--- src/rtl/pin_entry.sv ---
`default_nettype none
// ============================================================================
// Module   : pin_entry
// Purpose  : Keypad/card front end for the bank-access FSM. Detects card
//            insertion and announces a session with a one-cycle tx pulse,
//            collects a single PIN digit from a strobed keypad, presents it on
//            paswrd for a bounded window, and locks the terminal after
//            repeated unsuccessful commits.
// Ports    : clk          single clock, rising edge
//            rst          synchronous active-high reset
//            card_in_i    card-present level
//            key_strb_i   keypad strobe level (rising edge = one keypress)
//            key_code_i   key value: 0-9 digit, A enter, B clear, else ignored
//            access_i     grant flag from downstream access FSM
//            tx_o         one-cycle session-start pulse
//            paswrd_o     presented code, 4'hF when idle
//            locked_o     high during lockout
//            tries_o      commits made in the current session
// Revision : 1.0 - initial release
// ============================================================================
module pin_entry #(
  parameter int unsigned TIMEOUT     = 1000,
  parameter int unsigned HOLD_CYCLES = 4,
  parameter int unsigned MAX_TRIES   = 3,
  parameter int unsigned LOCK_CYCLES = 50
) (
  input  logic       clk,
  input  logic       rst,
  input  logic       card_in_i,
  input  logic       key_strb_i,
  input  logic [3:0] key_code_i,
  input  logic       access_i,
  output logic       tx_o,
  output logic [3:0] paswrd_o,
  output logic       locked_o,
  output logic [3:0] tries_o
);

  localparam int unsigned TMR_W  = (TIMEOUT > 1)     ? $clog2(TIMEOUT)     : 1;
  localparam int unsigned HOLD_W = (HOLD_CYCLES > 1) ? $clog2(HOLD_CYCLES) : 1;
  localparam int unsigned LOCK_W = (LOCK_CYCLES > 1) ? $clog2(LOCK_CYCLES) : 1;

  localparam logic [TMR_W-1:0]  TMR_LAST  = TMR_W'(TIMEOUT - 1);
  localparam logic [HOLD_W-1:0] HOLD_LAST = HOLD_W'(HOLD_CYCLES - 1);
  localparam logic [LOCK_W-1:0] LOCK_LAST = LOCK_W'(LOCK_CYCLES - 1);
  localparam logic [3:0]        TRIES_MAX = 4'(MAX_TRIES);

  localparam logic [3:0] KEY_ENTER = 4'hA;
  localparam logic [3:0] KEY_CLEAR = 4'hB;
  localparam logic [3:0] CODE_NONE = 4'hF;

  typedef enum logic [2:0] {
    ST_IDLE     = 3'd0,
    ST_ANNOUNCE = 3'd1,
    ST_ENTRY    = 3'd2,
    ST_PRESENT  = 3'd3,
    ST_LOCKED   = 3'd4
  } state_e;

  state_e              state_q, state_d;
  logic                card_q, strb_q;
  logic [3:0]          dig_q, dig_d;
  logic                dig_vld_q, dig_vld_d;
  logic [TMR_W-1:0]    timer_q, timer_d;
  logic [HOLD_W-1:0]   hold_q, hold_d;
  logic [LOCK_W-1:0]   lock_q, lock_d;
  logic                tx_q, tx_d;
  logic [3:0]          paswrd_q, paswrd_d;
  logic                locked_q, locked_d;
  logic [3:0]          tries_q, tries_d;

  logic card_rise;
  logic key_ev;
  logic key_is_digit;

  assign card_rise    = card_in_i & ~card_q;
  assign key_ev       = key_strb_i & ~strb_q;
  assign key_is_digit = (key_code_i <= 4'd9);

  always_ff @(posedge clk) begin
    if (rst) begin
      state_q   <= ST_IDLE;
      card_q    <= 1'b0;
      strb_q    <= 1'b0;
      dig_q     <= 4'd0;
      dig_vld_q <= 1'b0;
      timer_q   <= '0;
      hold_q    <= '0;
      lock_q    <= '0;
      tx_q      <= 1'b0;
      paswrd_q  <= CODE_NONE;
      locked_q  <= 1'b0;
      tries_q   <= 4'd0;
    end else begin
      state_q   <= state_d;
      // Edge history is tracked in every state so a strobe or card level
      // held across a state change never produces a spurious event later.
      card_q    <= card_in_i;
      strb_q    <= key_strb_i;
      dig_q     <= dig_d;
      dig_vld_q <= dig_vld_d;
      timer_q   <= timer_d;
      hold_q    <= hold_d;
      lock_q    <= lock_d;
      tx_q      <= tx_d;
      paswrd_q  <= paswrd_d;
      locked_q  <= locked_d;
      tries_q   <= tries_d;
    end
  end

  always_comb begin
    state_d   = state_q;
    dig_d     = dig_q;
    dig_vld_d = dig_vld_q;
    timer_d   = timer_q;
    hold_d    = hold_q;
    lock_d    = lock_q;
    tx_d      = 1'b0;
    paswrd_d  = paswrd_q;
    locked_d  = locked_q;
    tries_d   = tries_q;

    case (state_q)
      ST_IDLE: begin
        paswrd_d = CODE_NONE;
        locked_d = 1'b0;
        // The try count survives a timeout only while the same card stays in.
        if (!card_in_i) begin
          tries_d = 4'd0;
        end
        if (card_rise) begin
          state_d = ST_ANNOUNCE;
        end
      end

      ST_ANNOUNCE: begin
        // Registered output: the pulse appears the cycle after ANNOUNCE.
        tx_d      = 1'b1;
        dig_vld_d = 1'b0;
        timer_d   = '0;
        state_d   = ST_ENTRY;
      end

      ST_ENTRY: begin
        if (!card_in_i) begin
          state_d = ST_IDLE;
          tries_d = 4'd0;
        end else if (key_ev) begin
          timer_d = '0;
          if (key_is_digit) begin
            dig_d     = key_code_i;
            dig_vld_d = 1'b1;
          end else if (key_code_i == KEY_CLEAR) begin
            dig_vld_d = 1'b0;
          end else if ((key_code_i == KEY_ENTER) && dig_vld_q) begin
            state_d  = ST_PRESENT;
            paswrd_d = dig_q;
            tries_d  = tries_q + 4'd1;
            hold_d   = '0;
          end
        end else if (timer_q == TMR_LAST) begin
          state_d = ST_IDLE;
        end else begin
          timer_d = timer_q + 1'b1;
        end
      end

      ST_PRESENT: begin
        if (!card_in_i || access_i) begin
          state_d  = ST_IDLE;
          paswrd_d = CODE_NONE;
          tries_d  = 4'd0;
        end else if (hold_q == HOLD_LAST) begin
          paswrd_d = CODE_NONE;
          if (tries_q == TRIES_MAX) begin
            state_d  = ST_LOCKED;
            locked_d = 1'b1;
            lock_d   = '0;
          end else begin
            state_d   = ST_ENTRY;
            dig_vld_d = 1'b0;
            timer_d   = '0;
          end
        end else begin
          hold_d = hold_q + 1'b1;
        end
      end

      ST_LOCKED: begin
        paswrd_d = CODE_NONE;
        if (lock_q == LOCK_LAST) begin
          state_d  = ST_IDLE;
          locked_d = 1'b0;
          tries_d  = 4'd0;
        end else begin
          lock_d = lock_q + 1'b1;
        end
      end

      default: begin
        state_d  = ST_IDLE;
        paswrd_d = CODE_NONE;
        locked_d = 1'b0;
      end
    endcase
  end

  assign tx_o     = tx_q;
  assign paswrd_o = paswrd_q;
  assign locked_o = locked_q;
  assign tries_o  = tries_q;

endmodule
`default_nettype wire
--- config.mk ---
export PLATFORM = asap7
export DESIGN_NAME = pin_entry
export DESIGN_NICKNAME = d
export VERILOG_FILES = /design/src/rtl/pin_entry.sv
export SDC_FILE = /design/constraint.sdc
export NUM_CORES = 1
export LEC_CHECK = 0
export BUFFER_PORTS_ARGS = -buffer_cell BUFx2_ASAP7_75t_R
export CORE_ASPECT_RATIO = 0.6
export CORE_MARGIN = 0.75
export CORE_UTILIZATION = 60
export CORNER = BC
export CTS_BUF_LIST = BUFx2_ASAP7_75t_R
export CTS_CLUSTER_SIZE = 12
export DETAILED_ROUTE_END_ITERATION = 10
export PLACE_DENSITY_LB_ADDON = 0.3
export SKIP_LAST_GASP = 1
export SYNTH_ARGS = -nofsm -noshare
export SYNTH_HDL_FRONTEND = slang
export SYNTH_SLANG_ARGS = --single-unit
--- constraint.sdc ---
# times in ps, capacitances in fF
create_clock -name clk -period 550 [get_ports clk]
set_input_delay 110 -clock clk [delete_from_list [all_inputs] [get_ports clk]]
set_output_delay 110 -clock clk [all_outputs]
set_load 2 [all_outputs]
--- asap7_excerpts/config.mk ---
# Some lines of asap7/config.mk
# The design's config.mk overrides what is set with ?=.
export DONT_USE_CELLS          = *x1p*_ASAP7* *xp*_ASAP7*
export DONT_USE_CELLS          += SDF* ICG*
export PLACE_DENSITY ?= 0.60
export MIN_ROUTING_LAYER       ?= M2
export MIN_CLK_ROUTING_LAYER   ?= M4
export MAX_ROUTING_LAYER       ?= M7
--- asap7_excerpts/tech.lef ---
# Some lines of asap7/lef/asap7_tech_1x_201209.lef
LAYER M2
  TYPE ROUTING ;
  DIRECTION HORIZONTAL ;
  WIDTH 0.018 ;
  PITCH 0.045 0.036 ;
END M2
LAYER M3
  TYPE ROUTING ;
  DIRECTION VERTICAL ;
  PITCH 0.036 ;
  WIDTH 0.018 ;
END M3
LAYER M4
  TYPE ROUTING ;
  DIRECTION HORIZONTAL ;
  PITCH 0.048 ;
  WIDTH 0.024 ;
END M4
LAYER M5
  TYPE ROUTING ;
  DIRECTION VERTICAL ;
  PITCH 0.048 ;
  WIDTH 0.024 ;
END M5
LAYER M6
  TYPE ROUTING ;
  DIRECTION HORIZONTAL ;
  PITCH 0.064 ;
  WIDTH 0.032 ;
END M6
LAYER M7
  TYPE ROUTING ;
  DIRECTION VERTICAL ;
  PITCH 0.064 ;
  WIDTH 0.032 ;
  TYPE ROUTING ;
  DIRECTION VERTICAL ;
END M7
# Some lines of asap7/lef/asap7sc7p5t_28_R_1x_220121a.lef
SITE asap7sc7p5t
  CLASS CORE ;
  SIZE 0.054 BY 0.270 ;
END asap7sc7p5t
--- asap7_excerpts/setRC.tcl ---
# Some lines of asap7/setRC.tcl
# kohm/um and fF/um, for estimates until the routed wires are extracted.
set_layer_rc -layer M2 -resistance 4.62311E-02 -capacitance 1.84542E-01
set_layer_rc -layer M3 -resistance 3.63251E-02 -capacitance 1.53955E-01
set_layer_rc -layer M4 -resistance 2.03083E-02 -capacitance 1.89434E-01
set_layer_rc -layer M5 -resistance 1.93005E-02 -capacitance 1.71593E-01
set_layer_rc -layer M6 -resistance 1.18619E-02 -capacitance 1.76146E-01
set_layer_rc -layer M7 -resistance 1.25311E-02 -capacitance 1.47030E-01
set_wire_rc -signal -resistance 3.23151E-02 -capacitance 1.73323E-01
set_wire_rc -clock -resistance 5.13971E-02 -capacitance 1.44549E-01
--- asap7_excerpts/cells.lib ---
/* Excerpt of the cell library that the flow read, with its values unchanged. Cells: for some kinds
   of gate, the type with the most total area after synthesis (run 1). Some cells of the worst setup
   path after layout (run 1) are included. Delay tables are given for some arcs of that path. The
   other tables are samples, cut to their first index points. Units and nominal conditions, the same
   in each file, are given once. Other cells, attributes and tables are omitted. */
/* asap7/lib/NLDM/asap7sc7p5t_AO_RVT_FF_nldm_211120.lib.gz */
library (asap7sc7p5t_AO_RVT_FF_nldm_211120) {
  delay_model : table_lookup;
  capacitive_load_unit (1,ff);
  leakage_power_unit : "1pW";
  time_unit : "1ps";
  voltage_unit : "1V";
  nom_temperature : 0;
  nom_voltage : 0.77;
  operating_conditions (PVT_0P77V_0C) {
    process : 1;
    temperature : 0;
    voltage : 0.77;
  }
  cell (AO21x1_ASAP7_75t_R) {
    area : 0.08748;
    leakage_power () {
      value : 82.0151;
    }
    pin (Y) {
      direction : output;
      function : "(A1 * A2) + (B)";
    }
    pin (A1) {
      direction : input;
      capacitance : 0.620008;
      rise_capacitance : 0.620008;
      fall_capacitance : 0.611597;
    }
    pin (A2) {
      direction : input;
      capacitance : 0.634173;
      rise_capacitance : 0.634173;
      fall_capacitance : 0.634001;
    }
    pin (B) {
      direction : input;
      capacitance : 0.634463;
      rise_capacitance : 0.626818;
      fall_capacitance : 0.634463;
    }
  }
}
/* asap7/lib/NLDM/asap7sc7p5t_INVBUF_RVT_FF_nldm_220122.lib.gz */
library (asap7sc7p5t_INVBUF_RVT_FF_nldm_211120) {
  lu_table_template (delay_template_7x7_x1) {
    variable_1 : input_net_transition;
    variable_2 : total_output_net_capacitance;
  }
  cell (BUFx2_ASAP7_75t_R) {
    area : 0.0729;
    pin (Y) {
      direction : output;
      function : "A";
      timing () {
        related_pin : "A";
        timing_sense : positive_unate;
        timing_type : combinational;
        cell_fall (delay_template_7x7_x1) {
          index_1 ("5, 10, 20, 40, 80, 160, 320");
          index_2 ("1.44, 2.88, 5.76, 11.52, 23.04, 46.08, 92.16");
          values ( \
            "13.3951, 15.6055, 19.421, 26.363, 39.8217, 66.6058, 120.096", \
            "15.033, 17.2451, 21.0313, 27.9712, 41.4448, 68.2199, 121.71", \
            "18.1586, 20.3794, 24.1683, 31.066, 44.5322, 71.325, 124.821", \
            "22.9131, 25.2633, 29.1814, 36.1697, 49.6531, 76.4239, 129.922", \
            "29.5341, 32.0679, 36.0939, 43.2757, 56.7233, 83.4518, 136.725", \
            "38.7051, 41.5085, 45.8997, 53.2235, 66.7106, 93.3994, 146.873", \
            "51.8613, 55.0698, 59.9474, 67.7138, 81.4166, 108.192, 161.789" \
          );
        }
      }
    }
    pin (A) {
      direction : input;
      capacitance : 0.577042;
      rise_capacitance : 0.577042;
      fall_capacitance : 0.576706;
    }
  }
}
/* asap7/lib/NLDM/asap7sc7p5t_SIMPLE_RVT_FF_nldm_211120.lib.gz */
library (asap7sc7p5t_SIMPLE_RVT_FF_nldm_250407) {
  lu_table_template (delay_template_7x7) {
    variable_1 : input_net_transition;
    variable_2 : total_output_net_capacitance;
  }
  cell (OR3x1_ASAP7_75t_R) {
    area : 0.08748;
    cell_leakage_power : 72.8067;
    leakage_power () {
      value : 72.8067;
    }
    pin (Y) {
      direction : output;
      function : "(A) + (B) + (C)";
    }
    pin (A) {
      direction : input;
      capacitance : 0.653695;
      rise_capacitance : 0.653695;
      fall_capacitance : 0.652467;
    }
    pin (B) {
      direction : input;
      capacitance : 0.613187;
      rise_capacitance : 0.60146;
      fall_capacitance : 0.613187;
    }
    pin (C) {
      direction : input;
      capacitance : 0.646268;
      rise_capacitance : 0.633163;
      fall_capacitance : 0.646268;
    }
  }
  cell (OR3x2_ASAP7_75t_R) {
    area : 0.10206;
    pin (Y) {
      direction : output;
      function : "(A) + (B) + (C)";
      timing () {
        related_pin : "C";
        timing_sense : positive_unate;
        timing_type : combinational;
        cell_fall (delay_template_7x7) {
          index_1 ("5, 10, 20, 40, 80, 160, 320");
          index_2 ("1.44, 2.88, 5.76, 11.52, 23.04, 46.08, 92.16");
          values ( \
            "24.4282, 27.352, 32.0677, 39.999, 54.1627, 81.231, 134.858", \
            "25.3237, 28.2422, 32.9567, 40.8896, 55.0685, 82.1443, 135.765", \
            "27.023, 29.9376, 34.6591, 42.5824, 56.7753, 83.8553, 137.487", \
            "29.9781, 32.9546, 37.7433, 45.7129, 59.8987, 86.976, 140.602", \
            "34.5943, 37.6557, 42.5685, 50.7063, 65.0995, 92.2696, 145.905", \
            "42.199, 45.4343, 50.6399, 58.895, 73.4605, 100.756, 154.493", \
            "55.0278, 58.5305, 64.044, 72.8799, 87.8003, 115.302, 169.005" \
          );
        }
      }
    }
    pin (A) {
      direction : input;
      capacitance : 0.654571;
      rise_capacitance : 0.654571;
      fall_capacitance : 0.653536;
    }
    pin (B) {
      direction : input;
      capacitance : 0.613134;
      rise_capacitance : 0.601292;
      fall_capacitance : 0.613134;
    }
    pin (C) {
      direction : input;
      capacitance : 0.643408;
      rise_capacitance : 0.630368;
      fall_capacitance : 0.643408;
    }
  }
}
/* asap7/lib/NLDM/asap7sc7p5t_SEQ_RVT_FF_nldm_220123.lib */
library (asap7sc7p5t_SEQ_RVT_FF_nldm_220123) {
  power_lut_template (passive_power_template_7x1) {
    variable_1 : input_transition_time;
  }
  cell (DFFHQNx1_ASAP7_75t_R) {
    area : 0.2916;
    leakage_power () {
      value : 150.698;
    }
    pin (QN) {
      direction : output;
      function : "IQN";
    }
    pin (CLK) {
      direction : input;
      capacitance : 0.52201;
      rise_capacitance : 0.517449;
      fall_capacitance : 0.52201;
      internal_power () {
        when : "(!D * !QN)";
        fall_power (passive_power_template_7x1) {
          index_1 ("5, 10, 20");
          values ( \
            "0.729938, 0.724046, 0.718802" \
          );
        }
      }
    }
    pin (D) {
      direction : input;
      capacitance : 0.62135;
      rise_capacitance : 0.62135;
      fall_capacitance : 0.619256;
    }
    ff (IQN,IQNN) {
      clocked_on : "CLK";
      next_state : "!D";
    }
  }
}
# Use of the excerpt's cells after synthesis (run 1)
[synth_cell_usage]
columns = ["cell", "n", "area_um2"]
rows = [
  ["DFFHQNx1", 38, 11.081],
  ["OR3x1", 29, 2.537],
  ["AO21x1", 24, 2.100],
  ["BUFx2", 7, 0.510],
  ["OR3x2", 2, 0.204],
  ["other types (30)", 186, 16.898],
  ["total", 286, 33.330],
]

# Worst setup path after layout (run 1), arc by arc
# Extracted parasitics: loads include the wires, and delays are computed at the effective capacitance, not at the whole load.
[layout_launch]
path_kind = "input port to flip-flop"
port_arrival_ps = 110.0
[layout_arcs]
columns = ["cell", "arc", "edge_in_out", "wire_delay_in_ps", "in_slew_ps", "output_load_fF", "arc_delay_ps", "out_arrival_ps"]
rows = [
  ["BUFx2", "A->Y", "fall->fall", 0.0, 0.1, 2.42, 13.2, 123.2],
  ["AND2x2", "B->Y", "fall->fall", 0.2, 9.5, 5.59, 20.4, 143.8],
  ["OR3x2", "C->Y", "fall->fall", 1.7, 19.4, 2.48, 29.0, 174.5],
  ["OR3x1", "A->Y", "fall->fall", 0.1, 14.7, 2.08, 24.9, 199.6],
  ["AND3x1", "B->Y", "fall->fall", 0.1, 15.8, 7.66, 30.2, 229.9],
  ["AND5x1", "E->Y", "fall->fall", 0.6, 42.1, 0.72, 28.5, 259.1],
  ["AO221x2", "C->Y", "fall->fall", 0.1, 7.8, 0.69, 24.7, 283.9],
]
[layout_capture]
t_arrival_ps = 283.9
t_required_ps = 587.8
slack_ps = 303.8

==> metrics.txt, run 1 <==
outcome=complete, no violations; commonest cells after routing, fill and taps aside=INVx1 (42), DFFHQNx1 (38), OR3x1 (29); busiest layer in global routing=M2; Total Power=323 µW; WP data required=588 ps; CP Capture Type=register; worst-margin pin slew=between 90 and 100 ps; Synth Register Bits=38; num ports=19; Ys Warns=1; Syn Area/Cell=0.117 µm²; peak supply drop=4350 µV; die footprint=slightly above 80 µm²; share of cells above drive strength 1=24.1%; placed cell count=about 330; Cell Area, Synth=33.3 µm²; slowest CP cell=AND3x1; CTS clock-pin slew for the worst setup and hold paths=26 ps; cell row count=21; CP Cell Sequence=BUFx2 -> AND2x2 -> OR3x2 -> OR3x1 -> AND3x1 -> AND5x1 -> AO221x2; Routed Antenna Nets=0; Clock Skews=approximately 3.3 ps; total CTS buffers=5; final setup fails=0; CTS tree=done; Max-cap violations=0; clock tree buffer depth=2; Starting Density=61.2%; CTS Hold Buffers Added=0; vias in the first global route=2217; DRC viols=0; Finished Layout Cells=341; # fillers=~320; Area growth syn-to-layout=5.56%; post-CTS setup buffers=0; GR M3 Demand/Resource=15.8%; most common cell after layout, fill and taps aside=INVx1; Crit path largest cell delay=30 ps; worst-path maximum fanout=9; largest net degree at the start of global routing=29; Core Region=around 55 µm²; Post-Synthesis Cells=286; Setup CP Type=in2reg; GR Util M2=26.7%; Congestion Overflow GR=0; Die X=11.1 µm; M4 Use GR=2.80%; CTS resizes=0; total number of vias=2532; HPWL Detailed=around 440 µm; Seq/Total Area, Yosys=33.2%; Die H=7.27 µm; Sink Count=38; Hold WC Path Type=reg2reg; power density cells=9170 mW/mm²; Total Wirelength=604 µm; Slew Viols, Final=0; fin crit share=~45%; port buffer count=18; Tmin final=246 ps; Worst setup SP type=primary input; Worst Path Arrival=284 ps; H-tree depth=2; Root Driver=BUFx2; Max transition margin=a little over two thirds; Worst-Skew Late Latency=39 ps; Leak=0.0222 µW; RSZ-0062 raised after global routing=false; FMAX=4060 MHz; First DRT Iteration DRCs=63; Antenna Cells=0; per-cell routed wire length=about 1.8 µm; Cell variety after synth=35; first-pass GRT wire length=991 µm; DRT Pass-1 Iters=4; Syn Nets=about 300; gr usage total=9.61%; setup_tns=0 ps; Final Hold Viols=0; routed vias/inst=between 7 and 8; nets@finish=just over 300; routability cong.=0.580
-- sequential cells by signal (all words and copies together), names as in the netlist, 2 cells and up --
| name | count |
|---|---|
| timer_q | 10 |
| lock_q | 6 |
| dig_q | 4 |
| paswrd_o | 4 |
| tries_o | 4 |
| state_q | 3 |
| hold_q | 2 |
-- per-stage QoR --
stage	area [µm²]	util, %	worst slack (ps)	hold slack (ps)
4_1_cts	35.2	64.6	305	42.5
2_1_floorplan	33.3	-	280	39.7
3_5_place_dp	34.6	63.5	257	41.4
3_3_place_gp	34.6	63.5	260	41.3
6_report	35.2	64.6	304	42.6
5_1_grt	35.2	64.6	297	45.1
-- cell usage after synthesis, drive strengths merged --
| master | count | area [µm²] |
|---|---|---|
| INV | 42 | 1.84 |
| DFFHQN | 38 | 11.1 |
| OR3 | 31 | 2.74 |
| AO21 | 25 | 2.20 |
| NAND2 | 25 | 2.25 |
| AND2 | 13 | 1.20 |
| BUF | 13 | 1.24 |
| AND3 | 12 | 1.08 |
| AOI21 | 12 | 1.40 |
| OA21 | 11 | 1.12 |
| NOR2 | 10 | 0.875 |
| OR2 | 10 | 0.875 |
| OR4 | 9 | 0.919 |
| AO221 | 5 | 0.744 |
| OAI21 | 5 | 0.583 |
| AND4 | 4 | 0.408 |
| AO32 | 4 | 0.467 |
| OR5 | 4 | 0.467 |
| AND5 | 3 | 0.350 |
| OA211 | 3 | 0.350 |
| AOI221 | 2 | 0.408 |
| AO22 | 1 | 0.131 |
| AO33 | 1 | 0.146 |
| NAND3 | 1 | 0.160 |
| NOR3 | 1 | 0.160 |
| OA22 | 1 | 0.146 |
-- critical path: cells and delay by family --
family	cells	cell delay, ps
buffers and inverters	1	13
AO/OA/AOI/OAI	1	25
AND/OR/NAND/NOR	5	133
-- logic make-up (layout without fill, tap and decap cells) --
logic type	Yosys count	after routing	synth area share (%)
simple gates	123	123	34.4
compound gates	70	70	23.1
buf+inv	55	68	9.23
flops	38	38	33.2
-- layer usage --
metal / vias to the layer above / wire length, µm
M1: 1018 / -
M2: 1324 / 270
M3: 176 / 248
M4: 12 / 76
M5: 2 / 7
M6: 0 / 1
M7: - / 0
-- power by group --
group	internal (µW)	total (µW)	switching, µW	leakage (µW)
Clock	15.8	50.8	34.9	0.000326
Sequential	119	136	16.8	0.00610
Combinational	63.2	136	72.5	0.0157
-- final timing paths --
kind	startpoint	end	slack, ps	cells after the start
setup reg to reg	state_q[0]$_SDFFE_PP0P_	timer_q[2]$_SDFFE_PP0P_	304	6
setup / recovery	key_strb_i	timer_q[2]$_SDFFE_PP0P_	304	7
hold / removal	timer_q[7]$_SDFFE_PP0P_	timer_q[7]$_SDFFE_PP0P_	43	1
hold reg to reg	timer_q[7]$_SDFFE_PP0P_	timer_q[7]$_SDFFE_PP0P_	43	1
-- layout make-up --
cell class	count	area [µm²]	share of cell area [%]
Clock inverter	2	0.117	0.332
Tap cell	42	1.22	3.48
Multi-Input combinational cell	193	19.2	54.5
Inverter	42	1.84	5.22
Timing Repair Buffer	18	1.31	3.73
Clock buffer	6	0.437	1.24
Sequential cell	38	11.1	31.5
No activity file was read; power rests on OpenSTA's default activity.
==> run 2: changes to the inputs <==
--- a/config.mk
+++ b/config.mk
@@ -8,7 +8,7 @@
 export BUFFER_PORTS_ARGS = -buffer_cell BUFx2_ASAP7_75t_R
 export CORE_ASPECT_RATIO = 0.6
 export CORE_MARGIN = 0.75
-export CORE_UTILIZATION = 60
+export CORE_UTILIZATION = 56
 export CORNER = BC
 export CTS_BUF_LIST = BUFx2_ASAP7_75t_R
 export CTS_CLUSTER_SIZE = 12
==> constraint.sdc (replaced) <==
# times in ps, capacitances in fF
create_clock -name clk -period 220 [get_ports clk]
set_input_delay 44 -clock clk [delete_from_list [all_inputs] [get_ports clk]]
set_output_delay 44 -clock clk [all_outputs]
set_load 2 [all_outputs]
==> run 2 against run 1 <==
Effect of this change: non-clock buffer count rose by 20; via count increased by 5.3%; critical path type is now reg2reg; wire length increased by 3.8%; combinational power grew to 3.0 times the previous value; design area is 4.8% higher; register-to-register slack got worse by 300 ps; clock power increased by 120%; sequential cell count stayed put; power rose to 2.6 times the previous value; hold slack got worse by 23 ps; critical endpoint is now tries_o[1]$_SDFFE_PP0P_; largest cell class unchanged; highest routed layer is now M5.
==> metrics.txt, run 2 (synthesis gave the netlist of run 1 again) <==
outcome=complete, no violations; largest net degree at the start of global routing=28 (-3.4%); Total Wirelength=627 µm (+3.8%); worst-margin pin slew=84.5 ps (-12.1 ps); clock tree buffer depth=2 (unchanged); Reg with most FFs=timer_q; DRT Pass-1 Iters=2 (-2); placed cell count=353 (+6.0%); Clock Skews=3.46 ps (+0.182 ps); Leak=0.0246 µW (+11%); Slew Viols, Final=0 (unchanged); R2R Setup Slk=8 ps (-296 ps); Worst R2R End=tries_o[1]$_SDFFE_PP0P_; H-tree depth=2 (unchanged); power density cells=22600 mW/mm² (+150%); Antenna Cells=0 (unchanged); Worst Path Arrival=251 ps (-33 ps); Max-cap violations=0 (unchanged); Flop pwr share=38.0% (-4.2 points); Worst Setup EP=tries_o[1]$_SDFFE_PP0P_; DRC viols=0 (unchanged); Sink Count=38 (unchanged); Finished Layout Cells=359 (+5.3%); FMAX=between 4000 and 5000 MHz; CTS tree=done; Min Hold Slack=19.5 ps (-23.0 ps); routed vias/inst=7.43 (about the same); HPWL Detailed=485 µm (+9.1%); Congestion Overflow GR=0 (unchanged); first-pass GRT wire length=1050 µm (+5.7%); WP data required=258 ps (-329 ps); Core Region=56.3 µm² (+3.4%); total CTS buffers=5 (unchanged); CP Depth=7 (unchanged); CP Cell Sequence=BUFx3 -> NAND2x2 -> NOR2x1 -> AND2x4 -> OR5x1 -> AO21x1 -> AO32x1; final setup fails=0 (unchanged); Final Hold Viols=0 (unchanged); CTS Hold Buffers Added=0 (unchanged); # fillers=311 (-2.5%); num ports=19 (unchanged); Area growth syn-to-layout=10.6%; Hold WC Path Type=in2reg; Top Registers=timer_q (10), lock_q (6); routability cong.=0.610 (+5.2%); CP Capture Type=register; Routed Antenna Nets=0 (unchanged); Setup CP Type=reg2reg; sw power=315 µW (+150%); total number of vias=2667 (+5.3%); share of cells above drive strength 1=28.7% (+4.6 points); First DRT Iteration DRCs=54 (-14%); Worst R2R Path Depth=7 (+1); Worst setup SP type=register; setup_tns=0 ps (unchanged); per-cell routed wire length=1.75 µm (-1.4%); slowest CP cell=DFFHQNx1; cell row count=21 (unchanged); fin crit share=96.6%; Total Power=834 µW (+160%); port buffer count=18 (unchanged); RSZ-0062 raised after global routing=false; max reg flops=10 (unchanged); vias in the first global route=2292 (+3.4%); Worst-Skew Late Latency=38 ps (about the same); die footprint=85.7 µm² (+5.9%); clock power share=13.6% (-2.1 points); Starting Density=59.2% (-2.0 points); Max transition margin=73.6% (+3.8 points); Crit path largest cell delay=53 ps (+23 ps); worst r2r src=state_q[0]$_SDFFE_PP0P_; Worst path top cell family by delay=simple AND/OR/NAND/NOR gates; peak supply drop=10400 µV (+140%); commonest cells after routing, fill and taps aside=INVx1 (42), DFFHQNx1 (37), OR3x1 (29), NAND2x1 (24), AO21x1 (24); CTS clock-pin slew for the worst setup and hold paths=25 ps (-2 ps); gr usage total=9.13% (-0.48 points); Die X=11.5 µm (+3.0%); worst-path maximum fanout=7 (-2); nets@finish=327 (+6.5%); Die H=7.48 µm (+2.8%); Root Driver=BUFx2; Buf/Inv on CP=1 (unchanged); switch share=37.7% (-0.76 points); Worst Setup SP=state_q[0]$_SDFFE_PP0P_; Comb power frac=48.4% (+6.3 points); design internal power=519 µW (+160%); most common cell after layout, fill and taps aside=INVx1; Tmin final=212 ps
## run 2: stage by stage
step / area [µm²] / utilization (%) / setup slack, ps
after CTS: 36.9 / 65.4 / 6.78
after detailed placement: 36.4 / 64.7 / 3.77
after global placement: 36.4 / 64.7 / 5.90
after global routing: 36.9 / 65.5 / 1.71
final: 36.9 / 65.5 / 7.56
after floorplan: 33.3 / - / 9.85
## run 2: routing by layer
metal	track usage, %	part of all wire (%)	vias up	routed length [µm]
M1	-	-	1056	-
M2	25.8	45	1390	284
M3	14.6	40	210	248
M4	3.04	14	11	88
M5	1.43	0.96	0	6
M6	0	0	0	0
M7	0	0	-	0
## run 2: repair_timing
action                                 CTS  global route
setup buffers                            0             0
endpoints found under the hold margin    0             0
gates resized for setup                  0             1
setup endpoints to repair                0             4
## run 2: worst min-delay path by stage
stage                                       start                       to  cells past startpoint
after floorplan           timer_q[7]$_SDFFE_PP0P_  timer_q[7]$_SDFFE_PP0P_                      1
after global placement    timer_q[7]$_SDFFE_PP0P_  timer_q[7]$_SDFFE_PP0P_                      1
after detailed placement  timer_q[7]$_SDFFE_PP0P_  timer_q[7]$_SDFFE_PP0P_                      1
after CTS                              key_strb_i        strb_q$_SDFF_PP0_                      2
after global routing                   key_strb_i        strb_q$_SDFF_PP0_                      2
final                                  key_strb_i        strb_q$_SDFF_PP0_                      2
## run 2: final cells by class
cell class	instances	area, µm²	share of cell area [%]
repair buffers	38	3.12	8.46
clock inverters	1	0.0583	0.158
multi-input cells	193	19.2	52.0
well taps	42	1.22	3.32
inverters	42	1.84	4.98
clock buffers	5	0.365	0.989
flip-flops and latches	38	11.1	30.1
## run 2: power by group through the flow
stage	clock network, µW	logic [µW]	registers, µW
floorplan	0	350	329
global placement	0	399	328
detailed placement	0	402	328
CTS	114	403	317
global route	122	424	319
finish	113	404	317
## run 2: worst reg2reg max path: stages, from the launching register on
cell	delay, ps
DFFHQNx1	53
BUFx3	23
NAND2x2	12
NOR2x1	17
AND2x4	25
OR5x1	40
AO21x1	20
AO32x1	22
==> run 3: changes to the inputs <==
==> constraint.sdc (replaced) <==
# times in ps, capacitances in fF
create_clock -name clk -period 180 [get_ports clk]
set_input_delay 36 -clock clk [delete_from_list [all_inputs] [get_ports clk]]
set_output_delay 36 -clock clk [all_outputs]
set_load 2 [all_outputs]
==> run 3 against run 2 <==
Effect of this change: the flow now finishes with violations (setup timing); die area unchanged; clock-buffer cell count unchanged; core utilization is 12 points higher; clock skew increased by 0.76 ps; power is 52% higher; sequential cell count unchanged.
==> metrics.txt, run 3 (synthesis gave the netlist of run 1 again) <==
Finished Layout Cells=415 (+16%); Starting Density=59.2% (unchanged); clock tree buffer depth=2 (unchanged); routed vias/inst=7.34 (-1.1%); DRC viols=0 (unchanged); Worst path top cell family by delay=simple AND/OR/NAND/NOR gates; setup_tns=-416 ps (-416 ps); Leak=0.0331 µW (+34%); Root Driver=BUFx2; Worst Hold End=dig_q[0]$_SDFFE_PP0P_; total number of vias=3048 (+14%); share of cells above drive strength 1=44.5% (+16 points); placed cell count=398 (+13%); peak supply drop=14500 µV (+39%); Buf/Inv on CP=3 (+2); vias in the first global route=2649 (+16%); Clock Skews=4.22 ps (+0.765 ps); Tmin final=200 ps (-12.6 ps); routability cong.=0.581 (-4.8%); Worst-Skew Late Latency=41 ps (+2 ps); design internal power=806 µW (+55%); die footprint=85.7 µm² (unchanged); RSZ-0062 raised after global routing=true; first-pass GRT wire length=1220 µm (+17%); failing checks=setup timing; sw power=463 µW (+47%); Congestion Overflow GR=0 (unchanged); outcome=finished, violations left; final setup fails=31 (+31); worst r2r src=state_q[1]$_SDFFE_PP0P_; switch share=36.5% (-1.2 points); HPWL Detailed=554 µm (+14%); fin crit share=111% (+14 points); CP Capture Type=register; Worst R2R End=timer_q[7]$_SDFFE_PP0P_; Reg with most FFs=timer_q; Crit path largest cell delay=55 ps (+2 ps); Setup WS post-layout=-19.8 ps (-27.4 ps); worst-path maximum fanout=4 (-3); Worst setup SP type=register; CTS tree=done; Comb power frac=57.1% (+8.7 points); Die X=11.5 µm (unchanged); worst-margin pin slew=64.3 ps (-20.2 ps); power density cells=29100 mW/mm² (+29%); Setup CP Type=reg2reg; Antenna Cells=0 (unchanged); Final Hold Viols=0 (unchanged); Core Region=56.3 µm² (unchanged); largest net degree at the start of global routing=28 (unchanged); Flop pwr share=30.7% (-7.3 points); First DRT Iteration DRCs=74 (+37%); Worst Hold Depth=2 (unchanged); Total Wirelength=775 µm (+24%); Worst R2R Path Depth=7 (unchanged); clock power share=12.2% (-1.4 points); Max transition margin=79.9% (+6.3 points); Die H=7.48 µm (unchanged); Top Registers=timer_q (10), lock_q (6); H-tree depth=2 (unchanged); Slew Viols, Final=0 (unchanged); R2R Setup Slk=-20 ps (-27 ps); Hold WC Path Type=in2reg; DRT Pass-1 Iters=2 (unchanged); CTS clock-pin slew for the worst setup and hold paths=29 ps (+4 ps); WP data required=208 ps (-50 ps); Area growth syn-to-layout=30.6%; CP Cell Sequence=BUFx6f -> OR3x2 -> OR3x2 -> AND3x4 -> BUFx6f -> BUFx3 -> AOI221x1; commonest cells after routing, fill and taps aside=BUFx3 (59), INVx1 (39), DFFHQNx1 (36), OR3x1 (25), BUFx2 (23); gr usage total=11.0% (+1.8 points); FMAX=5010 MHz (+6.3%); port buffer count=18 (unchanged); Worst Path Arrival=228 ps (-23 ps); per-cell routed wire length=1.87 µm (+6.9%); Sink Count=38 (unchanged); total CTS buffers=5 (unchanged); Min Hold Slack=16.8 ps (-2.78 ps); num ports=19 (unchanged); nets@finish=381 (+17%); Max-cap violations=0 (unchanged); max reg flops=10 (unchanged); most common cell after layout, fill and taps aside=BUFx3; slowest CP cell=DFFHQNx2; cell row count=21 (unchanged); Worst Min Path Start=key_code_i[0]; Routed Antenna Nets=0 (unchanged)
-- run 3: through the flow --
stage / utilization, % / setup WS [ps] / total power, µW / area [µm²]
2_1_floorplan: - / -23.3 / 850 / 33.7
3_3_place_gp: 72.3 / -26.2 / 1010 / 40.7
3_5_place_dp: 72.3 / -29.2 / 1010 / 40.7
4_1_cts: 75.8 / -16.1 / 1230 / 42.7
5_1_grt: 77.3 / -22.2 / 1300 / 43.5
6_report: 77.3 / -19.8 / 1270 / 43.5
-- run 3: worst max-delay path by stage --
| stage | start | to | slack, ps | cells past startpoint |
|---|---|---|---|---|
| 5_1_grt | state_q[0]$_SDFFE_PP0P_ | hold_q[1]$_SDFFE_PP0P_ | -22 | 8 |
| 6_report | state_q[1]$_SDFFE_PP0P_ | timer_q[7]$_SDFFE_PP0P_ | -20 | 7 |
| 4_1_cts | state_q[0]$_SDFFE_PP0P_ | hold_q[1]$_SDFFE_PP0P_ | -16 | 8 |
| 3_5_place_dp | timer_q[8]$_SDFFE_PP0P_ | state_q[0]$_SDFFE_PP0P_ | -29 | 6 |
| 2_1_floorplan | timer_q[8]$_SDFFE_PP0P_ | state_q[0]$_SDFFE_PP0P_ | -23 | 6 |
| 3_3_place_gp | timer_q[8]$_SDFFE_PP0P_ | state_q[0]$_SDFFE_PP0P_ | -26 | 6 |
-- run 3: cell type report --
type | count | area (µm²)
Multi-Input combinational cell | 193 | 20.1
Clock buffer | 5 | 0.365
Inverter | 42 | 1.92
Sequential cell | 38 | 11.1
Fill cell | 254 | 12.8
Timing Repair Buffer | 92 | 8.60
Tap cell | 42 | 1.22
Clock inverter | 3 | 0.175
-- run 3: routing by layer --
layer	track usage (%)	vias to the layer above	wire length (µm)
M2	29.5	1585	309
M6	0	0	0
M4	3.92	15	128
M7	0	-	0
M3	18.3	282	326
M5	2.07	0	11
M1	-	1166	-
-- run 3: timing repair --
item                                    in CTS  in global routing
pin swaps                                   28                 26
resized for setup                           19                 12
setup buffers                                6                  3
hold buffers                                 0                  0
endpoints found under the setup margin      27                 33
-- run 3: power groups by stage --
stage	sequential (µW)	clock (µW)	combinational [µW]
after floorplan	406	0	444
after global placement	404	0	605
after detailed placement	404	0	609
after CTS	389	155	689
after global routing	392	164	746
final	389	155	724
